<file path="config.mk">
export PLATFORM = asap7
export DESIGN_NAME = csr_access_ctrl
export DESIGN_NICKNAME = d
export VERILOG_FILES = /design/src/rtl/csr_access_ctrl.sv
export SDC_FILE = /design/constraint.sdc
export NUM_CORES = 1
export LEC_CHECK = 0
export BUFFER_PORTS_ARGS = -buffer_cell BUFx2_ASAP7_75t_R
export CORE_MARGIN = 1.2
export CORE_UTILIZATION = 45
export CORNER = TC
export CTS_BUF_LIST = BUFx8_ASAP7_75t_R
export DETAILED_ROUTE_END_ITERATION = 8
export GPL_TIMING_DRIVEN = 0
export PLACE_DENSITY = 0.74
export SLEW_MARGIN = 20
export SYNTH_ARGS = -nofsm -noshare
export SYNTH_HDL_FRONTEND = slang
export SYNTH_SLANG_ARGS = --single-unit
</file>
<file path="constraint.sdc">
# times in ps, capacitances in fF
create_clock -name clk -period 360 [get_ports clk]
set_clock_uncertainty 10 [all_clocks]
set_input_delay 54 -clock clk [delete_from_list [all_inputs] [get_ports clk]]
set_output_delay 54 -clock clk [all_outputs]
set_load 3 [all_outputs]
</file>
<file path="src/rtl/csr_access_ctrl.sv">
// csr_access_ctrl: runs one Zicsr instruction through fixed READ, WRITE and RESP cycles
// against a CSR file with a combinational read port and an edge-registered write port.
module csr_access_ctrl #(
  parameter int XLEN = 64
) (
  input  logic            clk,
  input  logic            rst,
  input  logic            req_valid,
  output logic            req_ready,
  input  logic [2:0]      req_op,
  input  logic [11:0]     req_addr,
  input  logic [XLEN-1:0] req_src,
  input  logic [4:0]      req_zimm,
  input  logic            req_rs1_zero,
  input  logic            req_rd_zero,
  output logic            csr_rd_ena,
  output logic [11:0]     csr_rd_addr,
  input  logic [XLEN-1:0] csr_rd_data,
  output logic            csr_wr_ena,
  output logic [11:0]     csr_wr_addr,
  output logic [XLEN-1:0] csr_wr_data,
  output logic            resp_valid,
  input  logic            resp_ready,
  output logic [XLEN-1:0] resp_data,
  output logic            resp_illegal
);

  typedef enum logic [1:0] {IDLE, READ, WRITE, RESP} state_e;

  state_e          state_q, state_d;
  logic [1:0]      kind_q, kind_d;
  logic [11:0]     addr_q, addr_d;
  logic [XLEN-1:0] operand_q, operand_d;
  logic [XLEN-1:0] old_q, old_d;
  logic            do_rd_q, do_rd_d;
  logic            do_wr_q, do_wr_d;
  logic            illegal_q, illegal_d;

  logic            is_rw, op_valid, src_zero, dec_rd, dec_wr, dec_ill, accept;
  logic [XLEN-1:0] operand_in;

  // funct3[1:0] selects write/set/clear; funct3[2] selects the immediate form.
  assign is_rw      = (req_op[1:0] == 2'b01);
  assign op_valid   = (req_op[1:0] != 2'b00);
  assign operand_in = req_op[2] ? {{(XLEN-5){1'b0}}, req_zimm} : req_src;
  assign src_zero   = req_op[2] ? (req_zimm == 5'd0) : req_rs1_zero;
  assign dec_rd     = !(is_rw && req_rd_zero);
  assign dec_wr     = is_rw || (op_valid && !src_zero);
  assign dec_ill    = !op_valid || (dec_wr && (req_addr[11:10] == 2'b11));

  // Gated by rst so the block never advertises readiness while held in reset.
  assign req_ready  = rst && (state_q == IDLE);
  assign accept     = req_valid && req_ready;

  always_comb begin
    state_d      = state_q;
    kind_d       = kind_q;
    addr_d       = addr_q;
    operand_d    = operand_q;
    old_d        = old_q;
    do_rd_d      = do_rd_q;
    do_wr_d      = do_wr_q;
    illegal_d    = illegal_q;
    csr_rd_ena   = 1'b0;
    csr_rd_addr  = '0;
    csr_wr_ena   = 1'b0;
    csr_wr_addr  = '0;
    csr_wr_data  = '0;
    resp_valid   = 1'b0;
    resp_data    = '0;
    resp_illegal = 1'b0;
    case (state_q)
      IDLE: begin
        if (accept) begin
          state_d   = READ;
          kind_d    = req_op[1:0];
          addr_d    = req_addr;
          operand_d = operand_in;
          do_rd_d   = dec_rd && !dec_ill;
          do_wr_d   = dec_wr && !dec_ill;
          illegal_d = dec_ill;
        end
      end
      READ: begin
        csr_rd_ena  = do_rd_q;
        csr_rd_addr = do_rd_q ? addr_q : 12'd0;
        old_d       = do_rd_q ? csr_rd_data : '0;
        state_d     = WRITE;
      end
      WRITE: begin
        csr_wr_ena  = do_wr_q;
        csr_wr_addr = do_wr_q ? addr_q : 12'd0;
        if (do_wr_q) begin
          case (kind_q)
            2'b10:   csr_wr_data = old_q | operand_q;
            2'b11:   csr_wr_data = old_q & ~operand_q;
            default: csr_wr_data = operand_q;
          endcase
        end
        state_d = RESP;
      end
      RESP: begin
        resp_valid   = 1'b1;
        resp_data    = old_q;
        resp_illegal = illegal_q;
        if (resp_ready) state_d = IDLE;
      end
      default: state_d = IDLE;
    endcase
  end

  always_ff @(posedge clk or negedge rst) begin
    if (!rst) begin
      state_q   <= IDLE;
      kind_q    <= 2'b00;
      addr_q    <= 12'd0;
      operand_q <= '0;
      old_q     <= '0;
      do_rd_q   <= 1'b0;
      do_wr_q   <= 1'b0;
      illegal_q <= 1'b0;
    end else begin
      state_q   <= state_d;
      kind_q    <= kind_d;
      addr_q    <= addr_d;
      operand_q <= operand_d;
      old_q     <= old_d;
      do_rd_q   <= do_rd_d;
      do_wr_q   <= do_wr_d;
      illegal_q <= illegal_d;
    end
  end

endmodule

</file>
After elaboration in Yosys (flattened, before gate mapping)
Index checks and enable logic that the tools add are counted.
{"block": "word_totals", "word_cells": 56, "out_inout_bits": 157, "reg_bits": 147, "in_bits": 154}
{"block": "op_classes", "bitwise": 3, "n_eq_ne": 9, "mux": 18, "n_reduce_logical": 18}
{"operator": "64-bit two-way mux", "count": 5}
{"operator": "64-bit one-hot mux with 2 select lines", "count": 1}
{"operator": "64-bit AND", "count": 1}
{"operator": "64-bit inverter", "count": 1}
{"operator": "64-bit bitwise OR", "count": 1}
{"operator": "12-bit two-way mux", "count": 4}
{"operator": "2-bit equality test (second input constant)", "count": 5}
{"operator": "2-bit one-hot mux with 4 select lines", "count": 1}
{"operator": "1-bit logical AND", "count": 7}
{"operator": "5-bit logical NOT", "count": 1}
{"operator": "1-bit two-way mux", "count": 5}
{"operator": "2-bit by 1-bit equality test with 1-bit output (second input constant)", "count": 2}
{"operator": "1-bit logical NOT", "count": 4}
{"operator": "2-bit two-way mux", "count": 2}
{"operator": "2-bit != test (second input constant)", "count": 2}
{"operator": "2-bit AND reduction", "count": 2}
{"operator": "2-bit logical NOT", "count": 1}
{"operator": "1-bit logical OR", "count": 2}
{"operator": "2-bit nonzero test", "count": 1}

Longest topological paths before layout
Gate-level depths: netlist (run 1).
{"block": "logic_depth", "ltp_word": 9, "depth_mapped": 8, "mapped_depth_nobuf": 4}

Least setup slack after synthesis (run 1)
No wires, ideal clock.
{"block": "synth_path", "kind": "register -> output", "start": "register state_q[0]", "end": "output port csr_wr_data[36]", "arrival_ps": 234.4, "path_buffers": 3, "setup_slack_ps": 61.6, "path_stages_with_launch": 7, "cell_sequence": "DFFASRHQNx1 > INVx1 > OR3x1 > BUFx2 > BUFx3 > BUFx3 > NOR2x1"}
{"block": "synth_via", "elab_chain_cells": 2}
{"element": "from (decl)", "line": "30", "source": "state_e state_q, state_d;"}
{"element": "from (signal assigned)", "line": "123", "source": "state_q <= state_d;"}
{"element": "2-bit equality test", "line": "72", "source": "case (state_q)"}
{"element": "64-bit two-way mux", "line": "72"}
{"element": "to (decl)", "line": "21", "source": "output logic [XLEN-1:0] csr_wr_data,"}
Every way passes these cells.

Worst setup path after layout (run 1)
{"block": "layout_path", "start": "register kind_q[1]", "end": "output port csr_wr_data[18]"}
{"block": "layout_via", "elab_chain_cells": 4, "elab_cells_between_ends": 5}
{"element": "from (decl)", "line": "31", "source": "logic [1:0] kind_q, kind_d;"}
{"element": "from (signal assigned)", "line": "124", "source": "kind_q <= kind_d;"}
{"element": "2-bit equality test", "line": "94", "source": "case (kind_q)"}
{"element": "64-bit one-hot mux with 2 select lines (*)", "line": "94"}
{"element": "64-bit two-way mux (*)", "line": "93", "source": "if (do_wr_q) begin"}
{"element": "64-bit two-way mux (*)", "line": "72"}
Mark *: on every way between the ends. The rest lies on a longest branch, timed or not.

==> results of run 1 <==
==> critical path, cell delays in order (launching register included) <==
cell and delay [ps]:
DFFASRHQNx1 62, BUFx3 26, NOR2x2 27, BUFx2 44
OA21x2 32, NOR2x1 10, BUFx2 28
==> worst max path at each step <==
stage / slack [ps] / from / end
2_1_floorplan: 62 / state_q[0] / csr_wr_data[36]
3_3_place_gp: -222 / rst / operand_q[4]
3_5_place_dp: 20 / state_q[0] / csr_wr_data[53]
4_1_cts: 0.5 / state_q[0] / resp_data[2]
5_1_grt: -8 / kind_q[1] / csr_wr_data[7]
6_report: 0.5 / kind_q[1] / csr_wr_data[18]
==> area by class of cell <==
class / instances / area [sq um]
Fill cell: 1652 / 107.1
Tie cell: 147 / 6.430
Sequential cell: 147 / 55.72
Multi-Input combinational cell: 598 / 56.26
Tap cell: 122 / 3.558
Clock buffer: 17 / 2.974
Buffer: 75 / 8.092
Clock inverter: 14 / 1.327
Inverter: 142 / 6.226
Timing Repair Buffer: 332 / 25.35
==> power breakdown <==
group / switching, mW / total [mW] / internal, mW
Combinational: 0.687 / 1.25 / 0.563
Sequential: 0.174 / 0.854 / 0.680
Clock: 0.199 / 0.376 / 0.177
==> cells by family (layout without fill, tap and decap cells) <==
logic type | count (synthesis) | count (layout) | share of synthesized area, %
and+or+nand+nor | 376 | 376 | 26.39
AOI/OAI and AO/OA | 222 | 222 | 18.59
buffers and inverters | 219 | 580 | 10.37
DFF | 147 | 147 | 44.61
other | 1 | 147 | 0.03502
==> state kept, by name, indices dropped and copies added (netlist names) <==
name,cells
old_q,64
do_rd_q,1
operand_q,64
addr_q,12
do_wr_q,1
state_q,2
kind_q,2
illegal_q,1
==> repair_timing <==
item	4_1_cts	5_1_grt
endpoints found under the hold margin	49	1
hold buffers	10	1
setup buffers	7	1
gates cloned	0	1
pin swaps	0	1
resized for setup	34	20
setup endpoints to repair	124	143
==> cell usage after synthesis <==
master,number,area [sq um]
NOR2x1,168,14.70
DFFASRHQNx1,147,55.72
INVx1,142,6.211
OR3x1,131,11.46
OA21x2,66,6.736
OAI21x1,64,7.465
AND3x1,61,5.336
BUFx2,56,4.082
AO21x1,52,4.549
AO21x2,22,2.245
BUFx3,13,1.137
NAND2x1,11,0.9623
AOI21x1,7,0.8165
OA211x2,7,0.8165
BUFx6f,5,0.7290
BUFx12f,3,0.7873
AND2x2,2,0.1750
AND2x4,1,0.1458
AO22x1,1,0.1312
AO22x2,1,0.1458
AO32x1,1,0.1166
AOI221x1,1,0.2041
OR2x2,1,0.08748
OR4x1,1,0.1021
TIEHIx1,1,0.04374
==> through the flow <==
step	setup TNS, ps	cells	power (mW)	setup slack [ps]
2_1_floorplan	0	1111	1.754	61.59
3_3_place_gp	-17313	1543	2.009	-222.2
3_5_place_dp	0	1545	2.026	20.28
4_1_cts	0	1592	2.461	0.5083
5_1_grt	-191.0	1594	2.565	-7.660
6_report	0	1594	2.480	0.5213
==> layer usage <==
layer  GRT usage, %  wire length (um)
M4            5.035               471
M2            26.14              1269
M5            4.471               221
M6                0                 0
M7                0                 0
M3            22.49              1634
==> flow_metrics.env, run 1 <==
export IMPL_min_path_type="in -> async"
export IMPL_placementRows=61
export IMPL_cp_data_arrival_time_ps=295
export IMPL_core_region_area_sq_um=273.0
export IMPL_gp_congestion=0.5713
export IMPL_clock_fmax_mhz=2782
export IMPL_die_x_um=19.06
export IMPL_final_nets=1614
export IMPL_ir_drop_mv=7.906
export IMPL_clkTransAtPathRegs_ps=20
export IMPL_tightest_slew_ps=108.9
export IMPL_vias=10590
export IMPL_final_cell_area_sq_um=166.0
export IMPL_routedWlPerCell_um=2.257
export IMPL_r2r_start="state_q[0]"
export IMPL_rsz0062_at_grt="true"
export IMPL_dp_hpwl_um=2746
export IMPL_powerDensity_nw_per_um2=14950
export IMPL_finalWirelength_um=3597
export IMPL_r2r_setup_slack_ps=68
export IMPL_grt_pass1_vias=9875
export IMPL_start_kind="register"
export IMPL_report_final_slew_viol_count=0
export IMPL_grt_max_degree=58
export IMPL_drt_initial_drc_count=180
export IMPL_utilization_pct=60.78
export IMPL_final_common_cell="BUFx2"
export IMPL_synth_cell_types=25
export IMPL_synth_cells=965
export IMPL_leakage_nw=134.7
export IMPL_cts_num_sinks=147
export IMPL_critPathCaptureType="output port"
export IMPL_ant_nets=0
export IMPL_cts_tree="done"
export IMPL_overflow=0
export IMPL_numCtsBuffers=17
export IMPL_via_per_inst=6.642
export IMPL_maxCapViolations=0
export IMPL_final_layout_size_suffix_gt1_share_pct=36.55
export IMPL_dieArea_sq_um=363.3
export IMPL_grt_pass1_wl_um=5376
export IMPL_synth_warnings=1
export IMPL_final_cell_mix="352 x BUFx2, 167 x NOR2x1, 147 x DFFASRHQNx1, 147 x TIEHIx1, 144 x INVx1"
export IMPL_dieHeight_um=19.06
export IMPL_hold_viol=0
export IMPL_slew_headroom_pct=65.97
export IMPL_drt_drc_violations_left=0
export IMPL_port_buffer_count=310
export IMPL_timing_rr_end="operand_q[29]"
export IMPL_num_io_pins=311
export IMPL_fin_crit_sh_pct=99.86
export IMPL_drtPass1Iterations=4
export IMPL_whs_ps=0.7631
export IMPL_critical_path_required_ps=296
export IMPL_place_area_sq_um=158.4
export IMPL_avgSynthCellArea_sq_um=0.1294
export IMPL_area_growth_pct=32.86
export IMPL_worstRegToRegCells=7
export IMPL_grt_use_total_pct=11.75
export IMPL_num_antenna_cells=0
export IMPL_ys_seq_area_share_pct=44.61
export IMPL_h_tree_depth=4
export IMPL_cts_path_max_buffers=2
export IMPL_outcome="completed"
export IMPL_cts_root_buf="BUFx8"
export IMPL_finalCriticalPeriod_ps=359.5
export IMPL_synthesis_area_sq_um=124.9
export IMPL_setup_viol=0
export IMPL_crit_path_max_fanout=10
export IMPL_clock_latency_ps=63
export IMPL_start_util_pct=45.75
export IMPL_criticalPathCategory="reg -> out"
export IMPL_synth_seq_cells=147
Note: power is estimated with default switching activity, not from simulation.
==> run 2, diff against run 1 <==
--- a/config.mk
+++ b/config.mk
@@ -7,12 +7,12 @@
 export LEC_CHECK = 0
 export BUFFER_PORTS_ARGS = -buffer_cell BUFx2_ASAP7_75t_R
 export CORE_MARGIN = 1.2
-export CORE_UTILIZATION = 45
+export CORE_UTILIZATION = 35
 export CORNER = TC
 export CTS_BUF_LIST = BUFx8_ASAP7_75t_R
 export DETAILED_ROUTE_END_ITERATION = 8
 export GPL_TIMING_DRIVEN = 0
-export PLACE_DENSITY = 0.74
+export PLACE_DENSITY = 0.61
 export SLEW_MARGIN = 20
 export SYNTH_ARGS = -nofsm -noshare
 export SYNTH_HDL_FRONTEND = slang
==> flow_metrics.env, run 2 (synthesis results as in run 1) <==
export IMPL_vias=10900
export IMPL_r2r_setup_slack_ps=58
export IMPL_fillers=2032
export IMPL_h_tree_depth=4
export IMPL_clkTransAtPathRegs_ps=17
export IMPL_num_antenna_cells=0
export IMPL_min_path_type="in -> reg"
export IMPL_drt_drc_violations_left=0
export IMPL_die_x_um=21.29
export IMPL_crit_slowest_cell="DFFASRHQNx1"
export IMPL_routedWlPerCell_um=2.465
export IMPL_critPathCaptureType="output port"
export IMPL_critPathMaxStageDelay_ps=61
export IMPL_cp_data_arrival_time_ps=291
export IMPL_crit_path_max_fanout=10
export IMPL_overflow=0
export IMPL_final_nets=1617
export IMPL_start_kind="register"
export IMPL_total_power_mw=2.535
export IMPL_report_final_slew_viol_count=0
export IMPL_critical_path_buf_inv_count=4
export IMPL_cp_num_cells=6
export IMPL_drt_initial_drc_count=189
export IMPL_maxCapViolations=0
export IMPL_dieHeight_um=21.29
export IMPL_clock_latency_ps=63
export IMPL_worstHoldStart="req_op[1]"
export IMPL_dieArea_sq_um=453.3
export IMPL_fin_crit_sh_pct=98.62
export IMPL_final_common_cell="BUFx2"
export IMPL_area_growth_pct=34.36
export IMPL_cts_num_sinks=147
export IMPL_hold_path_end="kind_q[1]"
export IMPL_finalCriticalPeriod_ps=355.0
export IMPL_cts_root_buf="BUFx8"
export IMPL_grt_pass1_wl_um=5784
export IMPL_num_io_pins=311
export IMPL_largestRegisters="old_q: 64 flops, operand_q: 64 flops, addr_q: 12 flops"
export IMPL_r2r_start="state_q[0]"
export IMPL_placementRows=69
export IMPL_via_per_inst=6.753
export IMPL_ir_drop_mv=3.900
export IMPL_critical_path_required_ps=296
export IMPL_criticalPathCategory="reg -> out"
export IMPL_drtPass1Iterations=3
export IMPL_crit_top_cell="BUFx6f"
export IMPL_whs_ps=4.876
export IMPL_gp_congestion=0.5720
export IMPL_rsz0062_at_grt="true"
export IMPL_grt_max_degree=53
export IMPL_hold_viol=0
export IMPL_timing_rr_end="operand_q[30]"
export IMPL_tightest_slew_ps=111.9
export IMPL_setup_viol=0
export IMPL_min_path_cells=2
export IMPL_finalWirelength_um=3978
export IMPL_slew_headroom_pct=65.04
export IMPL_start_util_pct=35.58
export IMPL_final_layout_size_suffix_gt1_share_pct=36.92
export IMPL_outcome="completed"
export IMPL_cts_path_max_buffers=2
export IMPL_grt_pass1_vias=9998
export IMPL_powerDensity_nw_per_um2=15100
export IMPL_path_cells="BUFx6f, OR3x2, BUFx6f, BUFx6f, NOR2x1, BUFx2"
export IMPL_numCtsBuffers=17
export IMPL_clock_fmax_mhz=2817
export IMPL_cpLargestDelayFamily="buffers and inverters"
export IMPL_worstRegToRegCells=7
export IMPL_dp_hpwl_um=2979
export IMPL_leakage_nw=138.9
export IMPL_ant_nets=0
export IMPL_core_region_area_sq_um=351.1
export IMPL_port_buffer_count=310
export IMPL_grt_use_total_pct=10.34
export IMPL_final_cell_mix="311 x BUFx2, 166 x NOR2x1, 147 x DFFASRHQNx1, 147 x TIEHIx1, 142 x INVx1"
export IMPL_cts_tree="done"
## run 2: changes by cell type in the layout (fill, tap and decap cells not counted), sizes merged
cell / before / now
NOR2: 168 / 169
CKINVDC: 1 / 0
BUF: 424 / 428
## run 2: where the power goes
part | switching, mW | internal (mW) | total, mW
Combinational | 0.708 | 0.582 | 1.29
Sequential | 0.174 | 0.680 | 0.854
Clock | 0.198 | 0.193 | 0.391
## run 2: per-layer routing
metal  track usage, %  part of all wire (%)  wire length [um]  vias up
M4              4.808                    12               462      173
M3              19.67                    46              1812      771
M1                  -                     -                 -     3965
M6                  0                     0                 0        4
M2              23.26                    38              1524     5980
M5              3.217                   4.5               178        6
M7                  0                     0                 0        -
## run 2: layout make-up
| cell class | count | area (sq um) | share of cell area, % |
|---|---|---|---|
| multi-input cells | 599 | 56.47 | 33.65 |
| flip-flops and latches | 147 | 55.72 | 33.20 |
| repair buffers | 333 | 25.95 | 15.46 |
| plain buffers | 76 | 8.646 | 5.152 |
| tie cells | 147 | 6.430 | 3.831 |
| inverters | 142 | 6.226 | 3.710 |
| well taps | 138 | 4.024 | 2.398 |
| clock buffers | 19 | 3.324 | 1.981 |
| clock inverters | 13 | 1.035 | 0.6168 |
## run 2: how the worst max path moves through the flow
stage	start	endpoint	slack, ps
after global placement	rst	operand_q[3]	-233
final	state_q[1]	csr_wr_addr[3]	5
after detailed placement	rst	do_wr_q	-5
after CTS	kind_q[1]	csr_wr_data[62]	-6
after global routing	state_q[1]	csr_wr_addr[9]	-5
after floorplan	state_q[0]	csr_wr_data[36]	62
## run 2: through the flow
step | std cells | setup slack (ps) | setup TNS, ps | utilization, % | instance area (sq um)
2_1_floorplan | 1111 | 61.59 | 0 | - | 131.3
3_3_place_gp | 1559 | -233.5 | -18239 | 44.98 | 157.9
3_5_place_dp | 1561 | -5.404 | -16.73 | 45.25 | 158.9
4_1_cts | 1608 | -5.641 | -145.6 | 47.23 | 165.8
5_1_grt | 1614 | -4.703 | -76.62 | 47.80 | 167.8
6_report | 1614 | 4.986 | 0 | 47.80 | 167.8
## run 2: what timing repair did
item / CTS / global route
setup buffers: 3 / 5
pin swaps: 1 / 1
setup endpoints to repair: 127 / 124
hold buffers: 13 / 0
endpoints found under the hold margin: 55 / 0
cloned: 0 / 1
resized for setup: 43 / 66
## run 2: worst register-to-register path: cells and delay by family, from the launching register on
| family | cells | stage delay, ps |
|---|---|---|
| DFF | 1 | 73 |
| buffers and inverters | 4 | 122 |
| AOI/OAI and AO/OA | 1 | 25 |
| and+or+nand+nor | 2 | 54 |
